This design was run with modified .lib files in place of the original ASAP7 PDK's. Gate delays, capacitances and power were changed (see the excerpt below), so these are not the results of the original ASAP7. The PDK's .lef, .gds and wire RC files are unchanged.

===== src/rtl/pipe_arb_pkg.sv =====
// Shared types and helpers for the message-granular round-robin arbiter.
package pipe_arb_pkg;

    typedef enum logic [0:0] {
        ARB_IDLE   = 1'b0,
        ARB_LOCKED = 1'b1
    } arb_state_e;

    // Index width for an N-way selector, never narrower than one bit.
    function automatic int idx_width(input int n);
        if (n <= 2) begin
            return 1;
        end else begin
            return $clog2(n);
        end
    endfunction

endpackage


===== src/rtl/rr_pick.sv =====
// Combinational N-way round-robin picker: first set request at or after ptr, wrapping.
module rr_pick
    import pipe_arb_pkg::*;
#(
    parameter int N     = 4,
    parameter int IDX_W = idx_width(N)
) (
    input  logic [N-1:0]     req,
    input  logic [IDX_W-1:0] ptr,
    output logic             valid,
    output logic [IDX_W-1:0] idx
);

    logic [2*N-1:0] dbl_s;
    int             j_s;

    // Rotate so ptr lands at bit 0; scanning downward leaves the lowest rotated bit as winner.
    always_comb begin
        dbl_s = {req, req} >> ptr;
        valid = 1'b0;
        idx   = {IDX_W{1'b0}};
        j_s   = 0;
        for (int i = N - 1; i >= 0; i--) begin
            if (dbl_s[i]) begin
                valid = 1'b1;
                j_s   = int'(ptr) + i;
                if (j_s >= N) begin
                    j_s = j_s - N;
                end else begin
                    j_s = j_s;
                end
                idx = IDX_W'(j_s);
            end else begin
                valid = valid;
            end
        end
    end

endmodule


===== src/rtl/pipe_last_arbiter.sv =====
// Round-robin arbiter sharing one PipeInLast consumer among N producers, locked per message.
module pipe_last_arbiter
    import pipe_arb_pkg::*;
#(
    parameter int N     = 4,
    parameter int width = 32,
    parameter int CNT_W = 16,
    localparam int IDX_W = idx_width(N)
) (
    input  logic               CLK,
    input  logic               nRST,
    input  logic [N-1:0]       in_req,
    input  logic [N-1:0]       in_enq__ENA,
    input  logic [N*width-1:0] in_enq_v,
    input  logic [N-1:0]       in_enq_last,
    output logic [N-1:0]       in_enq__RDY,
    output logic               out_enq__ENA,
    output logic [width-1:0]   out_enq_v,
    output logic               out_enq_last,
    input  logic               out_enq__RDY,
    output logic               busy,
    output logic [IDX_W-1:0]   owner,
    output logic [CNT_W-1:0]   beat_cnt,
    output logic               err
);

    arb_state_e       state_r, state_nxt_s;
    logic [IDX_W-1:0] owner_r, owner_nxt_s;
    logic [IDX_W-1:0] rr_ptr_r, rr_ptr_nxt_s;
    logic [CNT_W-1:0] beat_cnt_r, beat_cnt_nxt_s;
    logic             err_r, err_nxt_s;
    logic             pick_valid_s;
    logic [IDX_W-1:0] pick_idx_s;
    logic [N-1:0]     rdy_s;
    logic             own_ena_s, own_last_s, xfer_s;
    logic [width-1:0] own_v_s;

    rr_pick #(.N(N), .IDX_W(IDX_W)) u_pick (
        .req   (in_req),
        .ptr   (rr_ptr_r),
        .valid (pick_valid_s),
        .idx   (pick_idx_s)
    );

    // Owner-selected beat mux and ready fan-out; only the owner ever sees ready.
    always_comb begin
        own_ena_s  = 1'b0;
        own_last_s = 1'b0;
        own_v_s    = {width{1'b0}};
        rdy_s      = {N{1'b0}};
        for (int i = 0; i < N; i++) begin
            if (owner_r == IDX_W'(i)) begin
                own_ena_s  = in_enq__ENA[i];
                own_last_s = in_enq_last[i];
                own_v_s    = in_enq_v[i*width +: width];
                rdy_s[i]   = (state_r == ARB_LOCKED) ? out_enq__RDY : 1'b0;
            end else begin
                rdy_s[i] = 1'b0;
            end
        end
    end

    // A beat only moves when the owner offers it and the consumer is ready.
    assign xfer_s        = (state_r == ARB_LOCKED) & own_ena_s & out_enq__RDY;
    assign in_enq__RDY   = rdy_s;
    assign out_enq__ENA  = xfer_s;
    assign out_enq_v     = xfer_s ? own_v_s : {width{1'b0}};
    assign out_enq_last  = xfer_s & own_last_s;
    assign busy          = (state_r == ARB_LOCKED);
    assign owner         = owner_r;
    assign beat_cnt      = beat_cnt_r;
    assign err           = err_r;

    // Next-state: grant in IDLE, count beats and release on last in LOCKED.
    always_comb begin
        state_nxt_s    = state_r;
        owner_nxt_s    = owner_r;
        rr_ptr_nxt_s   = rr_ptr_r;
        beat_cnt_nxt_s = beat_cnt_r;
        // Beats offered without ready are dropped and flagged until reset.
        err_nxt_s      = err_r | (|(in_enq__ENA & ~rdy_s));
        case (state_r)
            ARB_IDLE: begin
                if (pick_valid_s) begin
                    state_nxt_s    = ARB_LOCKED;
                    owner_nxt_s    = pick_idx_s;
                    beat_cnt_nxt_s = {CNT_W{1'b0}};
                end else begin
                    state_nxt_s = ARB_IDLE;
                end
            end
            ARB_LOCKED: begin
                if (xfer_s) begin
                    if (beat_cnt_r != {CNT_W{1'b1}}) begin
                        beat_cnt_nxt_s = beat_cnt_r + {{(CNT_W-1){1'b0}}, 1'b1};
                    end else begin
                        beat_cnt_nxt_s = beat_cnt_r;
                    end
                    if (own_last_s) begin
                        state_nxt_s = ARB_IDLE;
                        if (owner_r == IDX_W'(N - 1)) begin
                            rr_ptr_nxt_s = {IDX_W{1'b0}};
                        end else begin
                            rr_ptr_nxt_s = IDX_W'(int'(owner_r) + 1);
                        end
                    end else begin
                        state_nxt_s = ARB_LOCKED;
                    end
                end else begin
                    state_nxt_s = ARB_LOCKED;
                end
            end
            default: begin
                state_nxt_s = ARB_IDLE;
            end
        endcase
    end

    // State and debug registers.
    always_ff @(posedge CLK or negedge nRST) begin
        if (!nRST) begin
            state_r    <= ARB_IDLE;
            owner_r    <= {IDX_W{1'b0}};
            rr_ptr_r   <= {IDX_W{1'b0}};
            beat_cnt_r <= {CNT_W{1'b0}};
            err_r      <= 1'b0;
        end else begin
            state_r    <= state_nxt_s;
            owner_r    <= owner_nxt_s;
            rr_ptr_r   <= rr_ptr_nxt_s;
            beat_cnt_r <= beat_cnt_nxt_s;
            err_r      <= err_nxt_s;
        end
    end

endmodule


===== config.mk =====
export PLATFORM = asap7
export DESIGN_NAME = pipe_last_arbiter
export DESIGN_NICKNAME = d
export VERILOG_FILES = /design/src/rtl/pipe_arb_pkg.sv /design/src/rtl/rr_pick.sv /design/src/rtl/pipe_last_arbiter.sv
export SDC_FILE = /design/constraint.sdc
export NUM_CORES = 1
export LEC_CHECK = 0
export BUFFER_PORTS_ARGS = -buffer_cell BUFx2_ASAP7_75t_R
export CAP_MARGIN = 40
export CORE_UTILIZATION = 50
export CORNER = WC
export CTS_BUF_LIST = BUFx2_ASAP7_75t_R BUFx4_ASAP7_75t_R BUFx8_ASAP7_75t_R
export DETAILED_ROUTE_END_ITERATION = 6
export PLACE_DENSITY = 0.88
export SLEW_MARGIN = 20
export SYNTH_ARGS = -nofsm -noshare
export SYNTH_HDL_FRONTEND = slang
export SYNTH_HIERARCHICAL = 1
export SYNTH_MINIMUM_KEEP_SIZE = 0
export SYNTH_SLANG_ARGS = --single-unit
export WC_NLDM_LIB_FILES = /design/modified/asap7sc7p5t_AO_RVT_SS_nldm_211120.lib /design/modified/asap7sc7p5t_INVBUF_RVT_SS_nldm_220122.lib /design/modified/asap7sc7p5t_OA_RVT_SS_nldm_211120.lib /design/modified/asap7sc7p5t_SIMPLE_RVT_SS_nldm_211120.lib /design/modified/asap7sc7p5t_SEQ_RVT_SS_nldm_220123.lib

===== constraint.sdc =====
# times in ps, capacitances in fF
create_clock -name CLK -period 1549 [get_ports CLK]
set_clock_uncertainty 20 [all_clocks]
set_input_delay 154.9 -clock CLK [delete_from_list [all_inputs] [get_ports CLK]]
set_output_delay 154.9 -clock CLK [all_outputs]
set_load 2 [all_outputs]

===== asap7_excerpts/config.mk =====
# From asap7/config.mk (excerpt)
# A value set with ?= is a default, which the design's own settings replace.
export DONT_USE_CELLS          = *x1p*_ASAP7* *xp*_ASAP7*
export DONT_USE_CELLS          += SDF* ICG*
export PLACE_DENSITY ?= 0.60
export MIN_ROUTING_LAYER       ?= M2
export MIN_CLK_ROUTING_LAYER   ?= M4
export MAX_ROUTING_LAYER       ?= M7

===== asap7_excerpts/tech.lef =====
# From asap7/lef/asap7_tech_1x_201209.lef (excerpt)
LAYER M1
  TYPE ROUTING ;
  DIRECTION VERTICAL ;
  PITCH 0.036 ;
  WIDTH 0.018 ;
END M1
LAYER M2
  TYPE ROUTING ;
  DIRECTION HORIZONTAL ;
  WIDTH 0.018 ;
  PITCH 0.045 0.036 ;
END M2
LAYER M3
  TYPE ROUTING ;
  DIRECTION VERTICAL ;
  PITCH 0.036 ;
  WIDTH 0.018 ;
END M3
LAYER M4
  TYPE ROUTING ;
  DIRECTION HORIZONTAL ;
  PITCH 0.048 ;
  WIDTH 0.024 ;
END M4
LAYER M5
  TYPE ROUTING ;
  DIRECTION VERTICAL ;
  PITCH 0.048 ;
  WIDTH 0.024 ;
END M5
LAYER M6
  TYPE ROUTING ;
  DIRECTION HORIZONTAL ;
  PITCH 0.064 ;
  WIDTH 0.032 ;
END M6
LAYER M7
  TYPE ROUTING ;
  DIRECTION VERTICAL ;
  PITCH 0.064 ;
  WIDTH 0.032 ;
  TYPE ROUTING ;
  DIRECTION VERTICAL ;
END M7
# From asap7/lef/asap7sc7p5t_28_R_1x_220121a.lef (excerpt)
SITE asap7sc7p5t
  CLASS CORE ;
  SIZE 0.054 BY 0.270 ;
END asap7sc7p5t

===== asap7_excerpts/setRC.tcl =====
# From asap7/setRC.tcl (excerpt)
# Resistance in kohm and capacitance in fF, per um of wire. Final timing uses extracted values instead.
set_layer_rc -layer M2 -resistance 4.62311E-02 -capacitance 1.84542E-01
set_layer_rc -layer M3 -resistance 3.63251E-02 -capacitance 1.53955E-01
set_layer_rc -layer M4 -resistance 2.03083E-02 -capacitance 1.89434E-01
set_layer_rc -layer M5 -resistance 1.93005E-02 -capacitance 1.71593E-01
set_layer_rc -layer M6 -resistance 1.18619E-02 -capacitance 1.76146E-01
set_layer_rc -layer M7 -resistance 1.25311E-02 -capacitance 1.47030E-01
set_wire_rc -signal -resistance 3.23151E-02 -capacitance 1.73323E-01
set_wire_rc -clock -resistance 5.13971E-02 -capacitance 1.44549E-01

===== asap7_excerpts/modified/cells.lib =====
/* modified .lib (not the original values) */
/* An excerpt, not the whole library; the values are the modified ones that the flow read. Cells:
   for some kinds of gate, the type with the most instances after synthesis of the first run. Some
   cells of the worst setup path after layout of the first run are included. Some of that path's
   arcs have their delay table, with only the index points near the path's slews and loads. Of an
   arc's conditions, only those that set its delay on the path are kept. The other tables are
   samples, cut to their first index points. All files have the units and conditions of the first.
   Everything else is left out. */
/* /design/modified/asap7sc7p5t_AO_RVT_SS_nldm_211120.lib (modified) */
library (asap7sc7p5t_AO_RVT_SS_nldm_211120) {
  delay_model : table_lookup;
  capacitive_load_unit (1,ff);
  leakage_power_unit : "1pW";
  time_unit : "1ps";
  voltage_unit : "1V";
  nom_voltage : 0.63;
  lu_table_template (delay_template_7x7_x1) {
    variable_1 : input_net_transition;
    variable_2 : total_output_net_capacitance;
  }
  power_lut_template (power_template_7x7_x1) {
    variable_1 : input_transition_time;
    variable_2 : total_output_net_capacitance;
  }
  cell (AO21x1_ASAP7_75t_R) {
    area : 0.08748;
    leakage_power () {
      value : 574.405;
    }
    pin (Y) {
      direction : output;
      function : "(A1 * A2) + (B)";
      max_capacitance : 46.08;
      internal_power () {
        related_pin : "B";
        when : "(!A1 * !A2)";
        rise_power (power_template_7x7_x1) {
          index_1 ("5, 10, 20");
          index_2 ("0.72, 1.44, 2.88");
          values ( \
            "0.0875214, 0.0903926, 0.0925868", \
            "0.0849862, 0.0879684, 0.09037", \
            "0.080325, 0.0829637, 0.0859515" \
          );
        }
      }
    }
    pin (A1) {
      direction : input;
      capacitance : 0.41675;
    }
    pin (A2) {
      direction : input;
      capacitance : 0.427884;
    }
    pin (B) {
      direction : input;
      capacitance : 0.428604;
    }
  }
  cell (AOI22x1_ASAP7_75t_R) {
    area : 0.1458;
    pin (Y) {
      direction : output;
      function : "(!A1 * !B1) + (!A1 * !B2) + (!A2 * !B1) + (!A2 * !B2)";
      max_capacitance : 46.08;
      timing () {
        related_pin : "A2";
        timing_sense : negative_unate;
        timing_type : combinational;
        when : "(A1 * !B1 * B2)";
        cell_rise (delay_template_7x7_x1) {
          index_1 ("10, 20, 40, 80");
          index_2 ("2.88, 5.76, 11.52, 23.04");
          values ( \
            "37.2022, 58.2309, 100.252, 184.079", \
            "40.4568, 61.6937, 103.756, 187.509", \
            "47.6682, 69.0141, 110.668, 194.631", \
            "60.9262, 83.7128, 125.246, 209.284" \
          );
        }
      }
    }
    pin (A1) {
      direction : input;
      capacitance : 0.800001;
    }
    pin (A2) {
      direction : input;
      capacitance : 0.908893;
    }
    pin (B1) {
      direction : input;
      capacitance : 0.729914;
    }
    pin (B2) {
      direction : input;
      capacitance : 0.841064;
    }
  }
}
/* /design/modified/asap7sc7p5t_INVBUF_RVT_SS_nldm_220122.lib (modified) */
library (asap7sc7p5t_INVBUF_RVT_SS_nldm_211120) {
  lu_table_template (delay_template_7x7_x1) {
    variable_1 : input_net_transition;
    variable_2 : total_output_net_capacitance;
  }
  cell (BUFx2_ASAP7_75t_R) {
    area : 0.0729;
    leakage_power () {
      value : 773.219;
    }
    pin (Y) {
      direction : output;
      function : "A";
      max_capacitance : 92.16;
      timing () {
        related_pin : "A";
        timing_sense : positive_unate;
        timing_type : combinational;
        cell_fall (delay_template_7x7_x1) {
          index_1 ("20, 40, 80");
          index_2 ("1.44, 2.88");
          values ( \
            "55.6997, 63.5558", \
            "67.5817, 75.4509", \
            "86.3355, 94.7262" \
          );
        }
      }
    }
    pin (A) {
      direction : input;
      capacitance : 0.52676;
    }
  }
  cell (INVx1_ASAP7_75t_R) {
    area : 0.04374;
    leakage_power () {
      value : 289.935;
    }
    pin (Y) {
      direction : output;
      function : "!A";
      max_capacitance : 46.08;
    }
    pin (A) {
      direction : input;
      capacitance : 0.630855;
    }
  }
  cell (INVx3_ASAP7_75t_R) {
    area : 0.0729;
    pin (Y) {
      direction : output;
      function : "!A";
      max_capacitance : 92.16;
      timing () {
        related_pin : "A";
        timing_sense : negative_unate;
        timing_type : combinational;
        cell_fall (delay_template_7x7_x1) {
          index_1 ("160, 320");
          index_2 ("11.52, 23.04, 46.08");
          values ( \
            "125.505, 177.007, 252.66", \
            "172.558, 244.199, 348.843" \
          );
        }
      }
    }
    pin (A) {
      direction : input;
      capacitance : 1.78997;
    }
  }
}
/* /design/modified/asap7sc7p5t_OA_RVT_SS_nldm_211120.lib (modified) */
library (asap7sc7p5t_OA_RVT_SS_nldm_211120) {
  lu_table_template (delay_template_7x7_x1) {
    variable_1 : input_net_transition;
    variable_2 : total_output_net_capacitance;
  }
  cell (OA211x2_ASAP7_75t_R) {
    area : 0.11664;
    leakage_power () {
      value : 1212.15;
    }
    pin (Y) {
      direction : output;
      function : "(A1 * B * C) + (A2 * B * C)";
      max_capacitance : 92.16;
      timing () {
        related_pin : "C";
        timing_sense : positive_unate;
        timing_type : combinational;
        when : "(A1 * A2 * B)";
        cell_fall (delay_template_7x7_x1) {
          index_1 ("160, 320");
          index_2 ("1.44, 2.88");
          values ( \
            "199.777, 211.976", \
            "268.704, 282.407" \
          );
        }
      }
    }
    pin (A1) {
      direction : input;
      capacitance : 0.49777;
    }
    pin (A2) {
      direction : input;
      capacitance : 0.529543;
    }
    pin (B) {
      direction : input;
      capacitance : 0.401436;
    }
    pin (C) {
      direction : input;
      capacitance : 0.412672;
    }
  }
}
/* /design/modified/asap7sc7p5t_SIMPLE_RVT_SS_nldm_211120.lib (modified) */
library (asap7sc7p5t_SIMPLE_RVT_SS_nldm_211120) {
  lu_table_template (delay_template_7x7_x1) {
    variable_1 : input_net_transition;
    variable_2 : total_output_net_capacitance;
  }
  power_lut_template (power_template_7x7_x1) {
    variable_1 : input_transition_time;
    variable_2 : total_output_net_capacitance;
  }
  cell (AND2x2_ASAP7_75t_R) {
    area : 0.08748;
    leakage_power () {
      value : 1761.6;
    }
    pin (Y) {
      direction : output;
      function : "(A * B)";
      max_capacitance : 92.16;
      timing () {
        related_pin : "A";
        timing_sense : positive_unate;
        timing_type : combinational;
        cell_fall (delay_template_7x7_x1) {
          index_1 ("80, 160, 320");
          index_2 ("1.44, 2.88, 5.76");
          values ( \
            "62.6062, 68.3201, 77.7733", \
            "81.3633, 87.6355, 97.6051", \
            "106.699, 113.76, 124.658" \
          );
        }
      }
      internal_power () {
        related_pin : "B";
        rise_power (power_template_7x7_x1) {
          index_1 ("5, 10");
          index_2 ("1.44, 2.88, 5.76");
          values ( \
            "0.224934, 0.234735, 0.243439", \
            "0.222183, 0.231334, 0.240277" \
          );
        }
      }
    }
    pin (A) {
      direction : input;
      capacitance : 0.429596;
    }
    pin (B) {
      direction : input;
      capacitance : 0.470772;
    }
  }
  cell (NAND2x1_ASAP7_75t_R) {
    area : 0.08748;
    leakage_power () {
      value : 591.542;
    }
    pin (Y) {
      direction : output;
      function : "(!A) + (!B)";
      max_capacitance : 46.08;
      timing () {
        related_pin : "A";
        timing_sense : negative_unate;
        timing_type : combinational;
        cell_rise (delay_template_7x7_x1) {
          index_1 ("5, 10, 20");
          index_2 ("0.72, 1.44, 2.88");
          values ( \
            "23.0972, 30.421, 44.76", \
            "25.6342, 33.0209, 47.4194", \
            "31.093, 38.4348, 52.8338" \
          );
        }
      }
    }
    pin (A) {
      direction : input;
      capacitance : 1.02664;
    }
    pin (B) {
      direction : input;
      capacitance : 1.02613;
    }
  }
  cell (NOR2x1_ASAP7_75t_R) {
    area : 0.08748;
    leakage_power () {
      value : 662.74;
    }
    pin (Y) {
      direction : output;
      function : "(!A * !B)";
      max_capacitance : 46.08;
      timing () {
        related_pin : "A";
        timing_sense : negative_unate;
        timing_type : combinational;
        cell_rise (delay_template_7x7_x1) {
          index_1 ("5, 10");
          index_2 ("0.72, 1.44");
          values ( \
            "16.0364, 21.384", \
            "17.9133, 23.3006" \
          );
        }
      }
    }
    pin (A) {
      direction : input;
      capacitance : 1.08124;
    }
    pin (B) {
      direction : input;
      capacitance : 1.099;
    }
  }
  cell (OR2x2_ASAP7_75t_R) {
    area : 0.08748;
    leakage_power () {
      value : 881.184;
    }
    pin (Y) {
      direction : output;
      function : "(A) + (B)";
      max_capacitance : 92.16;
      timing () {
        related_pin : "A";
        timing_sense : positive_unate;
        timing_type : combinational;
        cell_rise (delay_template_7x7_x1) {
          index_1 ("5, 10");
          index_2 ("1.44, 2.88");
          values ( \
            "34.1911, 41.1458", \
            "36.6592, 43.6074" \
          );
        }
      }
    }
    pin (A) {
      direction : input;
      capacitance : 0.397349;
    }
    pin (B) {
      direction : input;
      capacitance : 0.40893;
    }
  }
  cell (TIEHIx1_ASAP7_75t_R) {
    area : 0.04374;
    leakage_power () {
      value : 0.891531;
    }
    pin (H) {
      direction : output;
      function : "1";
    }
  }
  cell (XOR2x2_ASAP7_75t_R) {
    area : 0.16038;
    leakage_power () {
      value : 1415.36;
    }
    pin (Y) {
      direction : output;
      function : "(A * !B) + (!A * B)";
      max_capacitance : 92.16;
      timing () {
        related_pin : "A";
        timing_sense : positive_unate;
        timing_type : combinational;
        when : "!B";
        cell_rise (delay_template_7x7_x1) {
          index_1 ("5, 10");
          index_2 ("1.44, 2.88");
          values ( \
            "45.6792, 54.1223", \
            "47.6934, 56.1184" \
          );
        }
      }
    }
    pin (A) {
      direction : input;
      capacitance : 0.762529;
    }
    pin (B) {
      direction : input;
      capacitance : 0.81104;
    }
  }
}
/* /design/modified/asap7sc7p5t_SEQ_RVT_SS_nldm_220123.lib (modified) */
library (asap7sc7p5t_SEQ_RVT_SS_nldm_220123) {
  lu_table_template (delay_template_7x7) {
    variable_1 : input_net_transition;
    variable_2 : total_output_net_capacitance;
  }
  power_lut_template (passive_power_template_7x1) {
    variable_1 : input_transition_time;
  }
  cell (DFFASRHQNx1_ASAP7_75t_R) {
    area : 0.37908;
    leakage_power () {
      value : 2682.94;
    }
    pin (QN) {
      direction : output;
      function : "IQN";
      max_capacitance : 46.08;
      timing () {
        related_pin : "CLK";
        timing_sense : non_unate;
        timing_type : rising_edge;
        cell_fall (delay_template_7x7) {
          index_1 ("80, 160");
          index_2 ("2.88, 5.76");
          values ( \
            "231.868, 269.273", \
            "260.369, 297.779" \
          );
        }
      }
    }
    pin (CLK) {
      direction : input;
      capacitance : 0.442662;
      internal_power () {
        when : "(!D * !RESETN * !SETN * !QN)";
        rise_power (passive_power_template_7x1) {
          index_1 ("5, 10, 20");
          values ( \
            "0.210145, 0.208589, 0.206124" \
          );
        }
      }
    }
    pin (D) {
      direction : input;
      capacitance : 0.538367;
    }
    pin (RESETN) {
      direction : input;
      capacitance : 0.718106;
    }
    pin (SETN) {
      direction : input;
      capacitance : 1.04694;
    }
    ff (IQN,IQNN) {
      clear : "!SETN";
      clocked_on : "CLK";
      next_state : "!D";
      preset : "!RESETN";
    }
  }
}

(results with the modified .lib)
Cells and area after synthesis of the first run, for the excerpt's cell types
Instances and area: AO21x1 (number 83, area of all instances 7.261 µm²); AND2x2 (number 76, area of all instances 6.648 µm²); OA211x2 (number 39, area of all instances 4.549 µm²); OR2x2 (number 34, area of all instances 2.974 µm²); BUFx2 (number 32, area of all instances 2.333 µm²); INVx1 (number 27, area of all instances 1.181 µm²); DFFASRHQNx1 (number 22, area of all instances 8.340 µm²); NOR2x1 (number 8, area of all instances 0.700 µm²); NAND2x1 (number 6, area of all instances 0.525 µm²); XOR2x2 (number 1, area of all instances 0.160 µm²); AOI22x1 (number 1, area of all instances 0.146 µm²); TIEHIx1 (number 1, area of all instances 0.044 µm²); types not in the excerpt (21) (number 81, area of all instances 9.010 µm²); all cells (number 411, area of all instances 43.871 µm²).

Worst setup path after layout of the first run, arc by arc
With extracted wires. A load is pins plus wire; the timer also models wire resistance, so a delay can differ from the table's value at that load.

Kind: reg-to-output. Launch clock arrival: 130.7 ps.

Arc by arc: DFFASRHQNx1 (pins CLK->QN, edge in and out rise->fall, input wire delay 0.0 ps, slew at the input 106.1 ps, fanout 2, load 3.43 fF, cell delay 248.2 ps); BUFx5 (pins A->Y, edge in and out fall->fall, input wire delay 0.3 ps, slew at the input 120.7 ps, fanout 74, load 41.22 fF, cell delay 182.8 ps); AND2x2 (pins A->Y, edge in and out fall->fall, input wire delay 0.9 ps, slew at the input 174.7 ps, fanout 1, load 0.47 fF, cell delay 79.4 ps); AO21x1 (pins B->Y, edge in and out fall->fall, input wire delay 0.0 ps, slew at the input 20.6 ps, fanout 1, load 1.00 fF, cell delay 42.3 ps); AOI22x1 (pins A2->Y, edge in and out fall->rise, input wire delay 0.1 ps, slew at the input 25.6 ps, fanout 13, load 9.93 fF, cell delay 93.7 ps); INVx3 (pins A->Y, edge in and out rise->fall, input wire delay 0.7 ps, slew at the input 182.6 ps, fanout 33, load 19.09 fF, cell delay 160.6 ps); OA211x2 (pins C->Y, edge in and out fall->fall, input wire delay 13.9 ps, slew at the input 218.0 ps, fanout 1, load 0.61 fF, cell delay 217.4 ps); BUFx2 (pins A->Y, edge in and out fall->fall, input wire delay 0.0 ps, slew at the input 50.0 ps, fanout 1, load 2.68 fF, cell delay 78.9 ps).

Data arrival time: 1250.6 ps. Data required time: 1374.1 ps. Setup slack: 123.5 ps.

(results with the modified .lib)
==> impl_results.md, run 1 <==
* Num rows at 34
* Crit-path max FO at 74
* Top cell type's share of synthesized area at 19.0%
* Final #Nets at 745
* CTS tree: built
* Place WS at 330 ps
* Largest net degree at the start of global routing at 75
* Ys flop type: DFFASRHQNx1
* Drt pass-1 iters at 4
* Flop pwr share at 13.6%
* Relative max-transition margin at 25.8%
* Outcome: completed
* Max clock buf depth at 2
* Fill count at 495
* Multi-input logic area at 30.3 µm²
* Hold Violations, Final at 0
* Ratio of cells with drive above 1 in the final layout at 64.2%
* Wire length per cell at 2.10 µm
* Tightest Pin Transition at 237 ps
* Clock transition at the registers of the reported paths at 106 ps
* Total Power at 0.138 mW
* CP endpoint kind: output port
* Part of the power in combinational logic at 81.9%
* P_leak at 368 nW
* Post-CTS setup buffers at 0
* Yosys top cell by area: DFFASRHQNx1
* Clock network fraction of total power at 4.5%
* Die H at 11.4 µm
* Global route overflow at 0
* First-pass GRT wire length at 2.16 mm
* Commonest non-fill, non-tap cells in the layout: BUFx2 (208), AO21x1 (83), AND2x2 (76)
* CP max stage delay at 248 ps
* Buffers on Ports at 200
* Post-DP Area at 58.3 µm²
* Placer Congestion at 0.684
* YS warnings at 33
* Final WS setup at 123 ps
* Hold buffer count at CTS at 2
* Final setup fails at 0
* Final Max Slew Viols at 0
* Leading cell type in the layout, fill and taps excluded: BUFx2
* Layout Cells excl Fill at 669
* Period utilization at 92.0%
* Iteration-0 DRC Markers at 106
* Netlist cell types at 33
* Min cycle time layout at 1426 ps
* NetSw at 0.0570 mW
* Vias in the first global route at 4463
* Setup TNS Final at 0 ps
* Hold Crit Class: input pin to flop
* DRC at 0
* Total GRT Usage at 13.3%
* Io pins at 201
* Slowest cell on crit path: DFFASRHQNx1
* Crit start category: flop
* Clock Sinks at 22
* Internal power at 0.0810 mW
* RSZ-0062 raised after global routing: no
* Post-synthesis async set-or-reset flop share at 100%
* Core area at 85.3 µm²
* Kind of cell adding the most delay to the critical path: buffers and inverters
* Crit path kind: flop to output port
* Placed Cells at 663
* Post-DP HPWL at 1.16 mm
* Worst skew pair latency at 132 ps
* CTS Buf Count at 3
* Post-cts sizing count at 0
* FF+latch count, synth at 22
* Design Area, Final at 58.8 µm²
* Final ANT Viol Nets at 0
* Max H-tree Level at 1
* Required time worst endpoint at 1374 ps
* Crit path buffers/inverters at 3
* Switching Share at 41.2%
* Vias post-DR at 4647
* Post-DR vias/cell at 6.95
* Maximum VDD drop at 0.964 mV
* Total routed wirelength at 1.41 mm
* Arrival @ worst endpoint at 1251 ps
* F_max at 701 MHz
* Ant. Diodes at 0
* Post-Synthesis Cells at 411
* PwrDens at 2350 nW/µm²
* Top post-synthesis cells by area: DFFASRHQNx1 (19%), AO21x1 (17%), AND2x2 (15%)
* Initial core utilization at 51.5%
* Seq/Total Area, Yosys at 19.0%
* Syn_area_per_cell at 0.107 µm²
* Root Driver: BUFx2
* Max cap viols at 0
* DIE AREA at 129 µm²
* Cell area after synthesis at 43.9 µm²
* Die W at 11.4 µm
* Layout area overhead at 33.9%
* FF+latch area at 8.34 µm²
* Cell chain of the critical path: BUFx5 > AND2x2 > AO21x1 > AOI22x1 > INVx3 > OA211x2 > BUFx2
[area by class of cell]
class	count	area share, %
sequential	22	14.2
clock inverter	1	0.124
inverter	31	2.58
tie	22	1.64
timing repair buffer	209	26.2
multi-input combinational	313	51.5
clock buffer	3	0.372
tap	68	3.37
[power by group through the flow]
stage / Clock (mW) / Combinational, mW / Sequential (mW)
3_3_place_gp: 0 / 0.111 / 0.0189
2_1_floorplan: 0 / 0.0957 / 0.0175
6_report: 0.00623 / 0.113 / 0.0189
3_5_place_dp: 0 / 0.112 / 0.0191
5_1_grt: 0.00652 / 0.118 / 0.0191
4_1_cts: 0.00620 / 0.113 / 0.0188
[sequential cells by signal (all words and copies together), names as in the netlist]
signal / cells
beat_cnt: 16
busy: 1
err: 1
rr_ptr_r: 2
owner: 2
[cells in the mapped netlist (2+ instances only)]
library cell   n
OAI21x1        5
BUFx3          5
BUFx2         32
OR4x2          2
AND3x1         9
AND2x2        76
AO21x1        83
OR3x1          8
AND4x1         4
AOI21x1        3
OR2x2         34
NOR2x1         8
OR5x1          6
INVx2          4
OA22x2         4
NOR3x1         5
OR2x4          2
OA21x2         5
OA211x2       39
AND5x1         2
INVx1         27
BUFx6f         7
OR4x1          2
DFFASRHQNx1   22
AO32x1         4
NAND2x1        6
[stage by stage]
step	hold slack (ps)	util, %
final	43.6	68.9
after global routing	40.4	68.9
after CTS	43.0	68.9
after detailed placement	135	68.4
after global placement	172	68.1
after floorplan	83.5	-
[final timing paths]
check / from / endpoint / slack (ps) / cells after the start
min in group asynchronous: nRST / beat_cnt[11] / 44 / 3
setup reg to reg: owner[1] / beat_cnt[11] / 367 / 8
hold / removal: in_req[0] / owner[0] / 44 / 4
setup / recovery: owner[1] / out_enq_v[1] / 123 / 7
hold reg to reg: beat_cnt[15] / beat_cnt[15] / 181 / 2
max in group asynchronous: nRST / owner[1] / 1398 / 3
[kinds of logic (layout without fill, tap and decap cells)]
group | Yosys count | after routing | synth area share, %
compound gates | 146 | 146 | 33.6
xor+xnor | 1 | 1 | 0.366
buf+inv | 75 | 244 | 11.9
flops | 22 | 22 | 19.0
other cells | 1 | 22 | 0.0997
simple gates | 166 | 166 | 35.0
[tightest hold or removal path: cells and delay by family]
| kind | cells | cell delay, ps |
|---|---|---|
| buffers and inverters | 1 | 40 |
| AOI/OAI and AO/OA | 2 | 51 |
| and+or+nand+nor | 1 | 28 |
[metal layers]
metal / wire, µm / track usage [%] / vias to the layer above
M1: - / - / 1782
M2: 373 / 23.4 / 2275
M3: 636 / 25.8 / 474
M4: 291 / 10.7 / 114
M5: 103 / 5.66 / 2
M6: 0 / 0 / 0
M7: 0 / 0 / -
No activity file was read; power rests on OpenSTA's default activity.
==> run 2, diff against run 1 <==
==> constraint.sdc (replaced) <==
# times in ps, capacitances in fF
create_clock -name CLK -period 1549 [get_ports CLK]
set_clock_uncertainty 20 [all_clocks]
set_input_delay 77.45 -clock CLK [delete_from_list [all_inputs] [get_ports CLK]]
set_output_delay 77.45 -clock CLK [all_outputs]
set_load 2 [all_outputs]
(results with the modified .lib)
==> run 2 against run 1 <==
  * Die area unchanged
  * Total power grew 1.1%
  * Count of clock-buffer cells in the layout increased by 1
  * Utilization is 1.0 points higher
  * Global-route usage is 0.17 points lower
  * Clock power grew 14%
  * Cell area rose by 1.5%
  * Critical path type unchanged
  * Largest cell class unchanged
  * Largest power group unchanged
==> impl_results.md, run 2 (synthesis gave the netlist of run 1 again) <==
* Clock transition at the registers of the reported paths at 98 ps
* Required time worst endpoint at 1452 ps
* Crit-path max FO at 33
* Period utilization at 81.5%
* Worst skew pair latency at 128 ps
* Ratio of cells with drive above 1 in the final layout at 64.6%
* Stages on worst setup path at 7
* Fill count at 489
* Arrival @ worst endpoint at 1166 ps
* Initial core utilization at 51.5%
* Num rows at 34
* Outcome: completed
* Leading cell type in the layout, fill and taps excluded: BUFx2
* F_max at 792 MHz
* Relative max-transition margin at 27.2%
* R2R setup slack at 426 ps
* Hold Violations, Final at 0
* CP endpoint kind: output port
* Reg-to-reg endpoint: beat_cnt[7]
* Iteration-0 DRC Markers at 170
* P_leak at 375 nW
* Max cap viols at 0
* Drt pass-1 iters at 4
* CP max stage delay at 241 ps
* PwrDens at 2350 nW/µm²
* Global route overflow at 0
* Layout Cells excl Fill at 675
* Crit. Startpoint: owner[1]
* Total routed wirelength at 1.38 mm
* CTS Buf Count at 3
* Crit start category: flop
* Crit path kind: flop to output port
* Reg2Reg Depth at 7
* Final #Nets at 751
* Cell chain of the critical path: BUFx5 > AND2x2 > AO21x1 > AOI22x1 > INVx3 > OA211x2 > BUFx2
* Vias post-DR at 4630
* Max FFs per register at 16
* Layout area overhead at 35.9%
* Final ANT Viol Nets at 0
* Tightest Pin Transition at 233 ps
* First-pass GRT wire length at 2.14 mm
* Max clock buf depth at 2
* Clock Sinks at 22
* Min cycle time layout at 1263 ps
* Final setup fails at 0
* Post-CTS setup buffers at 0
* Die H at 11.4 µm
* Post-DP HPWL at 1.14 mm
* Wire length per cell at 2.05 µm
* Setup TNS Final at 0 ps
* Slowest cell on crit path: DFFASRHQNx1
* Max H-tree Level at 1
* Largest net degree at the start of global routing at 75
* Final Max Slew Viols at 0
* Die W at 11.4 µm
* Vias in the first global route at 4432
* Io pins at 201
* Buffers on Ports at 200
* Post-DR vias/cell at 6.86
* DRC at 0
* Core area at 85.3 µm²
* Root Driver: BUFx2
* Crit path buffers/inverters at 3
* Hold Crit Class: input pin to async pin
* CP endpoint: out_enq_v[8]
* Commonest non-fill, non-tap cells in the layout: BUFx2 (211), AO21x1 (83), AND2x2 (76)
* Worst r2r src: owner[0]
* Kind of cell adding the most delay to the critical path: buffers and inverters
* Maximum VDD drop at 0.905 mV
* Total GRT Usage at 13.1%
* Placer Congestion at 0.620
* Placed Cells at 661
* CTS tree: built
* Ant. Diodes at 0
* DIE AREA at 129 µm²
* RSZ-0062 raised after global routing: no
## run 2: power by group
part	switching, mW	internal [mW]	leakage, nW
clock	0.00403	0.00308	2.51
combinational	0.0492	0.0646	339
sequential	0.00352	0.0151	33.4
total	0.0568	0.0828	375
## run 2: worst reg2reg max path, delay by kind of cell (launching register included)
family / cells / stage delay (ps)
AOI/OAI and AO/OA: 3 / 243
buffers and inverters: 3 / 478
and+or+nand+nor: 1 / 97
DFF: 1 / 241
## run 2: metrics by stage
| step | hold slack, ps | worst slack (ps) | cell area, µm² | util [%] | power, mW |
|---|---|---|---|---|---|
| after detailed placement | 94.8 | 390 | 58.1 | 68.1 | 0.131 |
| after floorplan | 6.04 | 699 | 44.8 | - | 0.113 |
| final | 5.21 | 286 | 59.6 | 69.9 | 0.140 |
| after global placement | 93.8 | 408 | 58.1 | 68.1 | 0.130 |
| after global routing | 0.709 | 238 | 59.6 | 69.9 | 0.145 |
| after CTS | 7.79 | 221 | 58.8 | 69.0 | 0.139 |
## run 2: per-layer routing
metal	wire length, µm	vias up	track usage, %
M4	275	118	10.7
M1	-	1794	-
M2	358	2264	22.6
M6	0	0	0
M5	118	0	6.49
M3	631	454	25.1
M7	0	-	0
## run 2: repair_timing
action,in CTS,in global routing
hold endpoints to repair,24,6
resized for setup,0,0
hold buffers,5,1
## run 2: final cells by class
type | count | area, µm² | share of cell area, %
tie cells | 22 | 0.962 | 1.61
clock buffers | 4 | 0.394 | 0.660
repair buffers | 215 | 16.2 | 27.1
multi-input cells | 313 | 30.3 | 50.8
flip-flops and latches | 22 | 8.34 | 14.0
inverters | 31 | 1.52 | 2.54
well taps | 68 | 1.98 | 3.33
## run 2: worst min path at each step
| stage | startpoint | depth (start not counted) | end | slack, ps |
|---|---|---|---|---|
| floorplan | nRST | 0 | beat_cnt[0] | 6 |
| global placement | nRST | 1 | rr_ptr_r[0] | 94 |
| detailed placement | nRST | 1 | rr_ptr_r[0] | 95 |
| CTS | nRST | 3 | beat_cnt[14] | 8 |
| global route | nRST | 4 | beat_cnt[14] | 0.7 |
| finish | nRST | 4 | beat_cnt[14] | 5 |
==> run 3, diff against run 2 <==
Settings changed: CORE_UTILIZATION 50 to 43, PLACE_DENSITY 0.88 to 0.81.
Clock period 1549 ps to 1030 ps, I/O delays scaled along.
(results with the modified .lib)
==> run 3 against run 2 <==
  * Combinational power rose by 52%
  * Global-route usage fell by 2.1 points
  * Non-clock buffer count rose by 13
  * Via count fell by 0.45%
  * Final cell count rose by 2.8%
  * Register-to-register slack got worse by 330 ps
  * Cell area rose by 1.5%
  * Count of clock-buffer cells in the layout fell by 1
  * Utilization fell by 9.6 points
  * Critical endpoint is now out_enq_v[28]
==> impl_results.md, run 3 (synthesis gave the netlist of run 1 again) <==
* Outcome: completed
* Slowest cell on crit path: DFFASRHQNx1
* Ant. Diodes at 0
* Total Power at 0.211 mW
* Kind of cell adding the most delay to the critical path: flip-flops
* Clock Sinks at 22
* Max clock buf depth at 2
* Hold Startpoint: in_req[3]
* Root Driver: BUFx2
* Die W at 12.1 µm
* Multi-input logic area at 30.3 µm²
* Worst skew pair latency at 133 ps
* Final setup fails at 0
* Largest net degree at the start of global routing at 65
* Crit path kind: flop to output port
* Iteration-0 DRC Markers at 139
* Worst hold stages at 5
* F_max at 1010 MHz
* Required time worst endpoint at 959 ps
* P_leak at 379 nW
* Io pins at 201
* DIE AREA at 146 µm²
* Internal power at 0.124 mW
* Layout area overhead at 38.0%
* Buffers on Ports at 200
* Placer Congestion at 0.614
* First-pass GRT wire length at 2.16 mm
* Post-DR vias/cell at 6.64
* Leading cell type in the layout, fill and taps excluded: BUFx2
* Drt pass-1 iters at 3
* NetSw at 0.0862 mW
* Max H-tree Level at 1
* Arrival @ worst endpoint at 923 ps
* Hold EP: owner[1]
* CP max stage delay at 277 ps
* PwrDens at 3480 nW/µm²
* Total routed wirelength at 1.35 mm
* FF+latch area at 8.34 µm²
* Max FFs per register at 16
* RSZ-0062 raised after global routing: no
* Vias in the first global route at 4709
* Maximum VDD drop at 1.22 mV
* Wire length per cell at 1.94 µm
* Ratio of cells with drive above 1 in the final layout at 65.3%
* Vias post-DR at 4609
* Stages on worst setup path at 7
* Reg-to-reg endpoint: beat_cnt[7]
* Part of the power in combinational logic at 82.0%
* Period utilization at 96.5%
* CTS tree: built
* Cell chain of the critical path: AND2x2 > AO21x1 > AOI22x1 > INVx3 > BUFx6f > OA211x2 > BUFx2
* R2R setup slack at 93 ps
* Crit start category: flop
* Crit path buffers/inverters at 3
* Hold Violations, Final at 0
* Worst r2r src: beat_cnt[0]
* Max cap viols at 0
* Die H at 12.1 µm
* Final ANT Viol Nets at 0
* Global route overflow at 0
* Reg2Reg Depth at 5
* Relative max-transition margin at 33.8%
* Final Max Slew Viols at 0
* Core area at 100 µm²
* CTS Buf Count at 3
* Commonest non-fill, non-tap cells in the layout: BUFx2 (225), AO21x1 (83), AND2x2 (76)
* Hold Crit Class: input pin to flop
* Switching Share at 40.9%
* CP endpoint kind: output port
* Fill count at 603
* Min cycle time layout at 994 ps
* Post-DP HPWL at 1.13 mm
* DRC at 0
* Num rows at 37
* Total GRT Usage at 11.0%
* Clock network fraction of total power at 4.5%
* Clock transition at the registers of the reported paths at 104 ps
* Final #Nets at 764
* Crit-path max FO at 20
* Setup TNS Final at 0 ps
* Tightest Pin Transition at 212 ps
* Flop pwr share at 13.5%
* Initial core utilization at 43.7%
[run 3: per-layer routing]
layer / vias up / global-route usage (%) / wire length (µm)
M5: 2 / 4.22 / 80
M6: 0 / 0 / 0
M4: 97 / 8.40 / 257
M1: 1820 / - / -
M2: 2262 / 21.3 / 410
M7: - / 0 / 0
M3: 428 / 20.6 / 597
[run 3: area by class of cell]
cell class | instances | share of cell area, %
well taps | 74 | 3.57
tie cells | 22 | 1.59
inverters | 31 | 2.51
repair buffers | 228 | 28.0
clock inverters | 1 | 0.120
flip-flops and latches | 22 | 13.8
clock buffers | 3 | 0.361
multi-input cells | 313 | 50.0
[run 3: power groups by stage]
stage / registers [mW] / logic [mW] / clock network (mW)
after floorplan: 0.0263 / 0.144 / 0
after global placement: 0.0288 / 0.168 / 0
after detailed placement: 0.0290 / 0.171 / 0
after CTS: 0.0285 / 0.172 / 0.00951
after global routing: 0.0290 / 0.181 / 0.0102
final: 0.0285 / 0.173 / 0.00940
[run 3: worst max path at each step]
stage                     start             to  slack [ps]
finish                 owner[1]  out_enq_v[28]          36
global route               busy  out_enq_v[18]           3
detailed placement  beat_cnt[0]    beat_cnt[7]         128
CTS                    owner[1]  out_enq_v[30]          18
floorplan           beat_cnt[0]    beat_cnt[7]         180
global placement    beat_cnt[0]    beat_cnt[7]         128
[run 3: repair_timing]
action	in CTS	in global routing
endpoints found under the setup margin	0	31
resized for setup	0	2
hold buffers	13	0
setup buffers	0	2
endpoints found under the hold margin	28	0
[run 3: metrics by stage]
step,setup slack (ps),area (µm²),utilization (%),cells,hold slack [ps]
global route,3.38,60.5,60.3,694,0.393
detailed placement,128,59.1,58.9,675,32.4
global placement,128,58.5,58.3,671,70.7
floorplan,180,44.8,-,432,-19.9
finish,35.7,60.5,60.3,694,3.29
CTS,18.0,60.3,60.1,692,0.988
[run 3: tightest hold or removal path: cells and delay by family]
kind,cells,cell delay [ps]
simple gates,1,29
buf+inv,2,95
compound gates,2,56
